===== src/rtl/serial_subtractor.sv =====
// Bit-serial WIDTH-bit subtractor D = A - B - Bin, LSB first, one full-subtractor cell.
// Define SERIAL_SUB_OVF_EN to register signed overflow on ovf; otherwise ovf is tied to 0.
module serial_subtractor #(
  parameter int WIDTH = 8
) (
  input  logic             clk,
  input  logic             rst_n,
  input  logic             start,
  input  logic [WIDTH-1:0] A,
  input  logic [WIDTH-1:0] B,
  input  logic             Bin,
  output logic             busy,
  output logic             done,
  output logic [WIDTH-1:0] D,
  output logic             Bout,
  output logic             ovf
);

  localparam int CW = $clog2(WIDTH);
  localparam logic [CW-1:0] CNT_LAST = CW'(WIDTH - 1);

  typedef enum logic [1:0] {
    S_IDLE  = 2'd0,
    S_SHIFT = 2'd1,
    S_DONE  = 2'd2
  } state_t;

  state_t           state_q;
  logic [WIDTH-1:0] a_q;
  logic [WIDTH-1:0] b_q;
  logic [WIDTH-1:0] r_q;
  logic             br_q;
  logic [CW-1:0]    cnt_q;
  logic             busy_q;
  logic             done_q;
  logic [WIDTH-1:0] d_q;
  logic             bout_q;
`ifdef SERIAL_SUB_OVF_EN
  logic             ovf_q;
`endif

  logic             diff_bit_d;
  logic             br_d;
  logic [WIDTH-1:0] r_d;

  // Full-subtractor cell on the current LSBs plus the result shifted with the new bit at the MSB.
  always_comb begin
    diff_bit_d = a_q[0] ^ b_q[0] ^ br_q;
    br_d       = (~a_q[0] & b_q[0]) | (~(a_q[0] ^ b_q[0]) & br_q);
    r_d        = WIDTH'({diff_bit_d, r_q} >> 1);
  end

  // Control FSM, datapath registers and registered outputs.
  always_ff @(posedge clk or negedge rst_n) begin
    if (!rst_n) begin
      state_q <= S_IDLE;
      a_q     <= '0;
      b_q     <= '0;
      r_q     <= '0;
      br_q    <= 1'b0;
      cnt_q   <= '0;
      busy_q  <= 1'b0;
      done_q  <= 1'b0;
      d_q     <= '0;
      bout_q  <= 1'b0;
`ifdef SERIAL_SUB_OVF_EN
      ovf_q   <= 1'b0;
`endif
    end else begin
      case (state_q)
        // DONE always leaves after one cycle; a start seen on that exit edge is
        // taken directly so back-to-back results arrive every WIDTH+1 cycles.
        S_IDLE, S_DONE: begin
          done_q <= 1'b0;
          if (start) begin
            state_q <= S_SHIFT;
            a_q     <= A;
            b_q     <= B;
            r_q     <= '0;
            br_q    <= Bin;
            cnt_q   <= '0;
            busy_q  <= 1'b1;
          end else begin
            state_q <= S_IDLE;
            busy_q  <= 1'b0;
          end
        end
        S_SHIFT: begin
          a_q   <= a_q >> 1;
          b_q   <= b_q >> 1;
          r_q   <= r_d;
          br_q  <= br_d;
          cnt_q <= cnt_q + CW'(1);
          if (cnt_q == CNT_LAST) begin
            state_q <= S_DONE;
            busy_q  <= 1'b0;
            done_q  <= 1'b1;
            d_q     <= r_d;
            bout_q  <= br_d;
`ifdef SERIAL_SUB_OVF_EN
            // br_q still holds the borrow into the MSB here.
            ovf_q   <= br_q ^ br_d;
`endif
          end else begin
            state_q <= S_SHIFT;
            busy_q  <= 1'b1;
            done_q  <= 1'b0;
          end
        end
        default: begin
          state_q <= S_IDLE;
          busy_q  <= 1'b0;
          done_q  <= 1'b0;
        end
      endcase
    end
  end

  assign busy = busy_q;
  assign done = done_q;
  assign D    = d_q;
  assign Bout = bout_q;
`ifdef SERIAL_SUB_OVF_EN
  assign ovf  = ovf_q;
`else
  assign ovf  = 1'b0;
`endif

endmodule


===== config.mk =====
export PLATFORM = ihp-sg13g2
export DESIGN_NAME = serial_subtractor
export DESIGN_NICKNAME = d
export VERILOG_FILES = /design/src/rtl/serial_subtractor.sv
export SDC_FILE = /design/constraint.sdc
export NUM_CORES = 1
export LEC_CHECK = 0
export CAP_MARGIN = 20
export CORE_MARGIN = 22
export CORE_UTILIZATION = 40
export CTS_BUF_LIST = sg13g2_buf_4 sg13g2_buf_8 sg13g2_buf_16
export DETAILED_ROUTE_END_ITERATION = 16
export DONT_BUFFER_PORTS = 1
export GPL_TIMING_DRIVEN = 0
export SLEW_MARGIN = 0
export SYNTH_ARGS = -nofsm -noshare
export SYNTH_HDL_FRONTEND = slang
export SYNTH_SLANG_ARGS = --single-unit

===== constraint.sdc =====
create_clock -name clk -period 0.8 [get_ports clk]
set_input_delay 0.24 -clock clk [delete_from_list [all_inputs] [get_ports clk]]
set_output_delay 0.24 -clock clk [all_outputs]
set_load 0.01 [all_outputs]

Word level (Yosys, flattened, before mapping)
Index checks and enable logic that the tools add are counted. W data, S select, Z words.

Memories kept: 0. Memory bits (writable): 0. Flip-flop bits (word level): 41. Bits of input ports: 20. Bits in read-only memories: 0. Bits in latches: 0. Output and inout bits: 12. Logic and storage cells: 45.

Multipliers: 0. Order comparisons: 0. Equality and inequality tests: 4. Shift-type cells: 0. Add/subtract/negate cells: 1. Div/mod/pow operators: 0. Bitwise gates (word level): 7. Reduce and logical (&&, ||, !) cells: 5. Muxes and demuxes: 18.

Operator list (number): $pmux W8 S2 (3); $mux W8 (3); $mux W1 (6); $pmux W3 S2 (1); $pmux W1 S2 (2); $pmux W2 S2 (1); $reduce_and A2 Y1 (2); $add A3 B1 Y3 const B (1); $eq A3 B3 Y1 const B (1); $mux W3 (1); $and A1 B1 Y1 (2); $eq A2 B1 Y1 const B (1); $eq A2 B2 Y1 const B (1); $logic_not A2 Y1 (1); $mux W2 (1); $ne A2 B2 Y1 const B (1); $not A1 Y1 (2); $reduce_bool A2 Y1 (1); $reduce_or A2 Y1 (1); $xor A1 B1 Y1 (2); $or A1 B1 Y1 (1).

Longest topological paths before layout
Gate-level depths: netlist (run 1).

Depth in word-level cells: 5. Gate-level depth with buffers: 6. Depth with buffers taken out: 4.

Worst setup path after synthesis (run 1)
No wires, ideal clock.

Kind: reg-to-reg. From: register, netlist name done. To: register bout_q (netlist: Bout). Clock period less this slack: 0.815 ns. Data arrival time: 0.693 ns. Path buffers: 1. Cell stages (with the launch flop): 6. Data required time: 0.678 ns. Path slack: -0.015 ns. Setup time: 0.122 ns. Path through: dfrbpq_1 -> nand2b_2 -> or2_1 -> buf_8 -> inv_4 -> mux2_1.

RTL lines: end signal: assignment (line 99) `bout_q <= br_d;`; end: declaration (line 37) `logic bout_q;`.

Worst setup path in the final report (run 1)
From: register state_q[0]. To: register r_q[3].

Cells in the longest elaborated chain, start to end: 4. Elaborated cells between the ends (all ways): 8. Classes of those cells: 3 x eq/ne; 1 x mux; 4 x reduce/logical.

Ends and longest elaborated chain: start: declaration (line 28) `state_t state_q;`; start signal: assignment (line 56) `state_q <= S_IDLE;`; start signal: assignment (line 76) `state_q <= S_SHIFT;`; start signal: assignment (line 84) `state_q <= S_IDLE;`; $eq A2 B2 Y1 / $logic_not A2 Y1 (equally long branches) (line 70) `case (state_q)`; $reduce_or A2 Y1 (line 70); $ne A2 B2 Y1 (no source line) / $reduce_bool A2 Y1 (equally long branches); $reduce_and A2 Y1 (no source line); end signal: assignment (line 91) `r_q <= r_d;`; end: declaration (line 31) `logic [WIDTH-1:0] r_q;`.

Several ways; a longest one is shown, not always the timed one. A chain may end at the register's enable or synchronous reset.

==> results.toml, run 1 <==
[place]
place_hpwl_mm = 4.02
routabilityCongestion = 0.506
portBuffers = 0
dp_slack_ps = -553
dp_cells = 167

[logic_synthesis]
synthCells = 158
synth.most_common_cell = "dfrbpq_1"
syn-num-nets = 178
synth_area_sq_um = 3140
synth_top_cell_area_share_pct = 59.3
ys_seq_elements = 38
synth_common_cells = "dfrbpq_1, nand2_1, o21ai_1, a21oi_1, nor2b_1"
yosysSeqAreaShare_pct = 59.3
ys_warn_count = 1
avgSynthCellArea_sq_um = 19.9
synth_top_area_cell = "dfrbpq_1"
synthDistinctLibCells = 22
yosys-top-cells-area = "dfrbpq_1, buf_8, o21ai_1, mux2_1, nand2_1"
synth_flop_cell = "dfrbpq_1"

[pwr]
fin_total_pwr_uw = 7190
power_density_nw_per_um2 = 1900
max-vdd-ir-drop_v = 0.00740
p_leak_uw = 0.277

[setup_path]
r2r_cells = 7
cp.arrival_ps = 1020
worstSetupStartpointType = "flop"
crit_required_ps = 910
path_class = "flop to flop"
endpoint_kind = "flop"
cp_max_fo = 8

[clock_tree]
cts_hold_buf = 0
clk_latency_ps = 220
cts_tree = "done"
clkSlewWorstSetupHoldPaths_ps = 40
cts_root_buffer = "buf_4"
htree_levels = 3
clk_path_buf_depth = 2
numCtsBuffers = 9
cts.sinks = 38

[routing]
dr_wl_metal4_microns = 81
routed_via_density = 6.18
via_count = 1155
first_pass_iters = 4
initialDrtViolationCount = 59
wirelength_mm = 5.58
routedWlPerCell_microns = 29.8
wl_metal2_mm = 2.98
antenna_left = 0
wl_metal3_mm = 2.52
drc_errors = 0

[timing]
skew_ps = 3.48
drv_fanout = 0
finalHoldViolations = 0
period_minus_slack_ps = 909
setup_viol = 37
max_freq_mhz = 1100
drv_slew = 0
fin_setup_tns_ps = -2890
setup_slack_ps = -109
post-route-period-util_pct = 114
worst_slew_pin_slew_ps = 114
relSlewSlack_pct = 95.4
holdWs_ps = 113
rsz0062_at_grt = "true"

[grt]
antenna_found_initial = 0
grt.total_usage_pct = 4.57
grt_overflow = 0
grt_pass1_vias = 1207
grt_max_degree = 39
grt_pass1_wl_mm = 8.52

[die]
die_height_microns = 133
rows = 23
dieWidth_microns = 133
core-area_sq_um = 7680
die-area_sq_um = 17600
pin_count = 32
n_tap_cell = 0
initial_core_util_pct = 40.9

[finish]
layout-drive-gt1-share_pct = 28.9
antenna-diode-count = 0
nets = 207
finalNonFillerCells = 187
syn2layout_area_growth_pct = 20.3

[status]
violations = "setup timing"
status = "finished, violations left"

[hold_path]
min_path_type = "primary input to async pin"

[job]
maxCapViolCount = 0
[timing repair]
| item | 4_1_cts | 5_1_grt |
|---|---|---|
| pin swaps | 15 | 3 |
| setup buffers | 8 | 1 |
| resized for setup | 49 | 5 |
| endpoints found under the setup margin | 38 | 38 |
[power by group]
group	internal [uW]	switching, uW	total (uW)
logic	1450	923	2380
clock network	419	413	832
registers	3600	377	3980
[final cells by class]
type                            instances  area [sq um]
Timing Repair Buffer                   18           379
Fill cell                             422          3900
Sequential cell                        38          1870
Clock inverter                          2          10.9
Inverter                                9          61.7
Tie cell                                1          7.26
Multi-Input combinational cell         99          1030
Clock buffer                            9           131
Buffer                                 11           287
[flip-flops by register name, indices dropped and copies added (netlist names)]
register,cells
Bout,1
a_q,8
br_q,1
state_q,1
b_q,8
done,1
r_q,7
cnt_q,3
D,8
[per-layer routing]
layer | vias up | part of all wire (%) | GRT usage, %
Metal5 | - | 0 | 0
Metal4 | 0 | 1.5 | 0.0267
Metal3 | 23 | 45 | 7.34
Metal2 | 517 | 53 | 11.4
Metal1 | 615 | - | -
[logic make-up (layout without fill, tap and decap cells)]
group | Yosys count | in the layout | synth area share, %
AO/OA/AOI/OAI | 44 | 44 | 13.5
buffers and inverters | 20 | 49 | 9.19
other | 1 | 1 | 0.231
AND/OR/NAND/NOR | 44 | 44 | 11.8
flip-flops | 38 | 38 | 59.3
XOR/XNOR | 3 | 3 | 1.39
multiplexers | 8 | 8 | 4.62
[cell usage in the layout (no fill, tap or decap), types with 3 or more instances in the layout]
| cell | Yosys | layout |
|---|---|---|
| a21oi_1 | 15 | 15 |
| a22oi_1 | 9 | 9 |
| buf_1 | 1 | 7 |
| buf_16 | 0 | 7 |
| buf_4 | 1 | 12 |
| buf_8 | 9 | 10 |
| dfrbpq_1 | 38 | 34 |
| dfrbpq_2 | 0 | 4 |
| inv_1 | 8 | 10 |
| mux2_1 | 8 | 8 |
| nand2_1 | 20 | 7 |
| nand2_2 | 0 | 13 |
| nor2_1 | 3 | 3 |
| nor2b_1 | 14 | 13 |
| nor2b_2 | 2 | 3 |
| o21ai_1 | 18 | 18 |
[worst paths after layout]
kind                                  from        to  slack [ps]
worst max register to register  state_q[0]    r_q[3]        -110
min in group clk                      A[7]    a_q[7]         140
worst min register to register      a_q[5]    a_q[4]         280
worst min-delay path                 rst_n    a_q[5]         110
worst max-delay path            state_q[0]    r_q[3]        -110
max in group asynchronous            rst_n  cnt_q[0]         650
[through the flow]
| stage | util [%] | cell area [sq um] |
|---|---|---|
| after floorplan | - | 3140 |
| final | 49.2 | 3780 |
| after global routing | 49.2 | 3780 |
| after global placement | 40.9 | 3140 |
| after detailed placement | 41.8 | 3210 |
| after CTS | 48.6 | 3730 |
[worst max-delay path, stage by stage (launching register included)]
cell      delay (ps)
dfrbpq_2         230
nor2b_2          150
buf_2            100
nor2_2            50
buf_8             80
buf_16            80
a22oi_1           70
inv_1             40
(Power assumes the default switching activity.)
==> inputs of run 2 (changes only) <==
--- a/config.mk
+++ b/config.mk
@@ -9,5 +9,5 @@
 export CORE_MARGIN = 22
 export CORE_UTILIZATION = 40
-export CTS_BUF_LIST = sg13g2_buf_4 sg13g2_buf_8 sg13g2_buf_16
+export CTS_BUF_LIST = sg13g2_buf_4 sg13g2_buf_8
 export DETAILED_ROUTE_END_ITERATION = 16
 export DONT_BUFFER_PORTS = 1
==> constraint.sdc (replaced) <==
create_clock -name clk -period 0.8 [get_ports clk]
set_input_delay 0.04 -clock clk [delete_from_list [all_inputs] [get_ports clk]]
set_output_delay 0.04 -clock clk [all_outputs]
set_load 0.01 [all_outputs]
==> run 2 against run 1 <==
Against the previous run: the flow finishes with violations (hold timing, setup timing); global-route usage is 0.092 points higher; combinational power barely moved; final area up 6.9%; critical path type unchanged; largest power group unchanged.
==> results.toml, run 2 (synthesis results as in run 1) <==
[clock_tree]
cts_hold_buf = 17
clkSlewWorstSetupHoldPaths_ps = 40
htree_levels = 3
cts.sinks = 38
cts_tree = "done"
numCtsBuffers = 9
clk_path_buf_depth = 2
clk_latency_ps = 220
cts_root_buffer = "buf_4"

[finish]
most-common-layout-cells = "dfrbpq_1, o21ai_1, dlygate4sd3_1, a21oi_1, nand2_2"
layout-drive-gt1-share_pct = 27.0
nFillCells = 408
antenna-diode-count = 0
layout.area.seq_sq_um = 1870
nets = 224
syn2layout_area_growth_pct = 28.6
layout_commonest_cell = "dfrbpq_1"
multi_input_area_sq_um = 1040

[timing]
setup_slack_ps = -108
relSlewSlack_pct = 95.3
rsz0062_at_grt = "true"
finalHoldViolations = 38
skew_ps = 3.34
setup_viol = 37
holdWs_ps = -87.3
drv_fanout = 0
drv_slew = 0
period_minus_slack_ps = 908
max_freq_mhz = 1100
post-route-period-util_pct = 113
worst_slew_pin_slew_ps = 119

[die]
die-area_sq_um = 17600
n_tap_cell = 0
pin_count = 32
dieWidth_microns = 133
core-area_sq_um = 7680
rows = 23
initial_core_util_pct = 40.9
die_height_microns = 133

[setup_path]
crit_required_ps = 910
rr_endpoint = "r_q[3]"
crit_path_cell_trace = "nor2b_2, buf_2, nor2_2, buf_8, buf_16, a22oi_1, inv_1"
rrSetupSlack_ps = -110
endpoint_kind = "flop"
reg2reg_from = "state_q[0]"
cp_slowest_stage_delay_ps = 230
critPathTopFamily = "buffers and inverters"
slowest_stage = "dfrbpq_2"
r2r_cells = 7
crit_buf_inv = 4
path_class = "flop to flop"
cp.arrival_ps = 1020
worstSetupStartpointType = "flop"
cp_max_fo = 8

[grt]
grt_pass1_wl_mm = 8.85
grt_pass1_vias = 1293
antenna_found_initial = 0
grt.total_usage_pct = 4.66
grt_max_degree = 39
grt_overflow = 0

[hold_path]
min_path_type = "primary input to async pin"

[routing]
wl_metal2_mm = 2.96
dr_wl_metal4_microns = 155
drc_errors = 0
routedWlPerCell_microns = 27.6
routed_via_density = 6.06
initialDrtViolationCount = 49
antenna_left = 0
via_count = 1236
wirelength_mm = 5.62
first_pass_iters = 4
wl_metal3_mm = 2.50

[place]
portBuffers = 0
place_hpwl_mm = 4.02
routabilityCongestion = 0.506

[pwr]
power_density_nw_per_um2 = 1780
p_leak_uw = 0.265
max-vdd-ir-drop_v = 0.00738
fin_total_pwr_uw = 7200

[status]
status = "finished, violations left"
violations = "hold timing, setup timing"

[job]
maxCapViolCount = 0
==> run 2: cell count changes in the layout (fill, tap and decap cells not counted), sizes merged <==
cell	change
dlygate4sd3	+17
==> run 2: layer usage <==
layer   global-route usage (%)  share of wire [%]  vias to the layer above
Metal1                       -                  -                      652
Metal2                    11.7                 53                      555
Metal3                    7.42                 45                       29
Metal4                  0.0267                2.8                        0
Metal5                       0                  0                        -
==> run 2: metrics by stage <==
| step | setup slack (ps) | cells | instance area, sq um | util (%) | TNS (ps) |
|---|---|---|---|---|---|
| after floorplan | 0.833 | 158 | 3140 | - | 0 |
| after global placement | -76.9 | 158 | 3140 | 40.9 | -1660 |
| after detailed placement | -553 | 167 | 3210 | 41.8 | -12040 |
| after CTS | -106 | 203 | 4010 | 52.2 | -2990 |
| after global routing | -172 | 204 | 4040 | 52.6 | -5210 |
| final | -108 | 204 | 4040 | 52.6 | -2920 |
==> run 2: report_power, final <==
group          internal (uW)  total (uW)  switching, uW
Clock                    419         834            415
Sequential              3600        3980            378
Combinational           1460        2380            926
==> run 2: worst max path at each step <==
stage,from,end,slack [ps],cells past startpoint
floorplan,cnt_q[0],Bout,0.8,5
global placement,state_q[0],a_q[6],-80,4
detailed placement,state_q[0],b_q[5],-550,7
CTS,state_q[0],b_q[5],-110,7
global route,state_q[0],b_q[4],-170,7
finish,state_q[0],r_q[3],-110,7
==> run 2: worst register-to-register path: stages (launching register included) <==
cell and delay, ps:
dfrbpq_2 230, nor2b_2 150, buf_2 100, nor2_2 40
buf_8 80, buf_16 80, a22oi_1 70, inv_1 40
==> run 2: layout make-up <==
type | count | area share (%)
Clock inverter | 2 | 0.270
Buffer | 11 | 6.56
Multi-Input combinational cell | 99 | 25.7
Sequential cell | 38 | 46.3
Inverter | 9 | 1.53
Timing Repair Buffer | 35 | 16.3
Tie cell | 1 | 0.180
Clock buffer | 9 | 3.23
==> run 2: what timing repair did <==
item                                    4_1_cts  5_1_grt
endpoints found under the hold margin        55       38
endpoints found under the setup margin       38       38
gates cloned                                  0        0
gates resized for setup                      49        5
setup buffers                                 8        1
pin swaps                                    15        3
==> inputs of run 3 (changes only) <==
CORE_UTILIZATION = 56   (was 40)
PLACE_DENSITY = 0.78   (was not set)
==> run 3 against run 2 <==
Against the previous run: the run still ends with hold timing, setup timing unresolved; fmax decreased by 2.3%; core utilization increased by 24 points; sequential cell count unchanged; routed wire length increased by 6.0%; worst setup slack got worse by 21 ps; non-clock buffer count increased by 2; worst hold slack improved by 0.97 ps; clock power increased by 6.0%; clock-buffer cell count unchanged; largest cell class unchanged; largest power group unchanged.
==> results.toml, run 3 (synthesis results as in run 1) <==
[pwr]
pwr-share-seq_pct = 53.6
max-vdd-ir-drop_v = 0.0121
fin_total_pwr_uw = 7460
comb_power_share_pct = 34.6
p_clk_share_pct = 11.9
p_leak_uw = 0.120
internal_power_uw = 5620
netSwitchingFraction_pct = 24.6
power_density_nw_per_um2 = 1820
power_switching_uw = 1830

[place]
portBuffers = 0
routabilityCongestion = 0.502
dp_cells = 167
place_area_sq_um = 3210
place_hpwl_mm = 4.19

[timing]
finalHoldViolations = 38
setup_slack_ps = -129
period_minus_slack_ps = 929
relSlewSlack_pct = 93.6
worst_slew_pin_slew_ps = 160
post-route-period-util_pct = 116
drv_fanout = 0
drv_slew = 0
skew_ps = 6.90
rsz0062_at_grt = "true"
max_freq_mhz = 1080
fin_setup_tns_ps = -2670
setup_viol = 35
holdWs_ps = -86.3

[job]
maxCapViolCount = 0

[clock_tree]
cts.sinks = 38
cts_root_buffer = "buf_4"
numCtsBuffers = 9
clk_path_buf_depth = 2
cts_hold_buf = 17
clkSlewWorstSetupHoldPaths_ps = 40
clk_latency_ps = 220
cts_tree = "done"
htree_levels = 3

[die]
die-area_sq_um = 14100
dieWidth_microns = 119
n_tap_cell = 0
core-area_sq_um = 5340
initial_core_util_pct = 58.8
die_height_microns = 119
pin_count = 32
rows = 19

[grt]
grt_max_degree = 39
grt_pass1_wl_mm = 9.51
antenna_found_initial = 0
grt_pass1_vias = 1395
grt_overflow = 0
grt.total_usage_pct = 6.29

[routing]
antenna_left = 0
first_pass_iters = 4
initialDrtViolationCount = 78
via_count = 1269
drc_errors = 0
wirelength_mm = 5.96
routedWlPerCell_microns = 28.2
routed_via_density = 6.01

[finish]
fin_util_pct = 76.7
antenna-diode-count = 0
finalNonFillerCells = 211
syn2layout_area_growth_pct = 30.6
layout_commonest_cell = "dfrbpq_1"
nFillCells = 201
fin_area_sq_um = 4100
nets = 226
most-common-layout-cells = "dfrbpq_1, o21ai_1, dlygate4sd3_1, a21oi_1, inv_1"
layout-drive-gt1-share_pct = 27.0

[hold_path]
min_path_type = "primary input to async pin"

[setup_path]
slowest_stage = "dfrbpq_2"
worstSetupStartpointType = "flop"
cp_max_fo = 8
crit_path_frequent_cell = "buf_16"
cp.arrival_ps = 1020
endpoint_kind = "flop"
path_class = "flop to flop"
cp_slowest_stage_delay_ps = 220
rrSetupSlack_ps = -130
crit_required_ps = 890
crit_path_cell_trace = "nor2b_2, buf_8, buf_16, buf_16, buf_16, nand2_2, o21ai_1"

[status]
status = "finished, violations left"
violations = "hold timing, setup timing"
-- run 3: path summary, 6_finish.rpt --
kind	from	end	cells after the start
min in group clk	start	a_q[1]	5
worst max-delay path	state_q[0]	a_q[1]	7
worst min-delay path	rst_n	b_q[2]	0
max in group asynchronous	rst_n	D[6]	0
worst max register to register	state_q[0]	a_q[1]	7
worst min register to register	a_q[1]	a_q[0]	2
-- run 3: worst max-delay path: cells and delay by family (launching register included) --
kind | cells | cell delay, ps
AO/OA/AOI/OAI | 1 | 50
flip-flops | 1 | 220
buffers and inverters | 4 | 320
AND/OR/NAND/NOR | 2 | 220
-- run 3: metrics by stage --
| step | hold slack (ps) | setup WS, ps |
|---|---|---|
| after floorplan | 137 | 0.833 |
| after global placement | 159 | -63.5 |
| after detailed placement | 156 | -542 |
| after CTS | -77.8 | -131 |
| after global routing | -90.5 | -194 |
| final | -86.3 | -129 |
-- run 3: per-layer routing --
layer | vias up | GRT usage (%) | wire length (microns) | part of all wire, %
Metal1 | 660 | - | - | -
Metal2 | 595 | 17.1 | 3470 | 58
Metal3 | 14 | 8.87 | 2380 | 40
Metal4 | 0 | 0.271 | 109 | 1.8
Metal5 | - | 0 | 0 | 0
-- run 3: power by group through the flow --
stage / clock network, uW / registers [uW] / logic (uW)
3_5_place_dp: 0 / 4010 / 1600
2_1_floorplan: 0 / 3870 / 1260
5_1_grt: 964 / 4060 / 2760
6_report: 884 / 4000 / 2580
3_3_place_gp: 0 / 3970 / 1430
4_1_cts: 897 / 4010 / 2390
-- run 3: layout make-up --
class	instances	area [sq um]	share of cell area [%]
tie cells	1	7.26	0.177
inverters	9	54.4	1.33
clock inverters	7	38.1	0.929
flip-flops and latches	38	1870	45.6
repair buffers	39	728	17.7
plain buffers	9	230	5.62
clock buffers	9	131	3.19
multi-input cells	99	1040	25.4
-- run 3: repair_timing --
action                                  in CTS  in global routing
setup buffers                                9                  5
endpoints found under the setup margin      38                 38
pin swaps                                    9                  6
resized for setup                           50                  7
endpoints found under the hold margin       55                 38
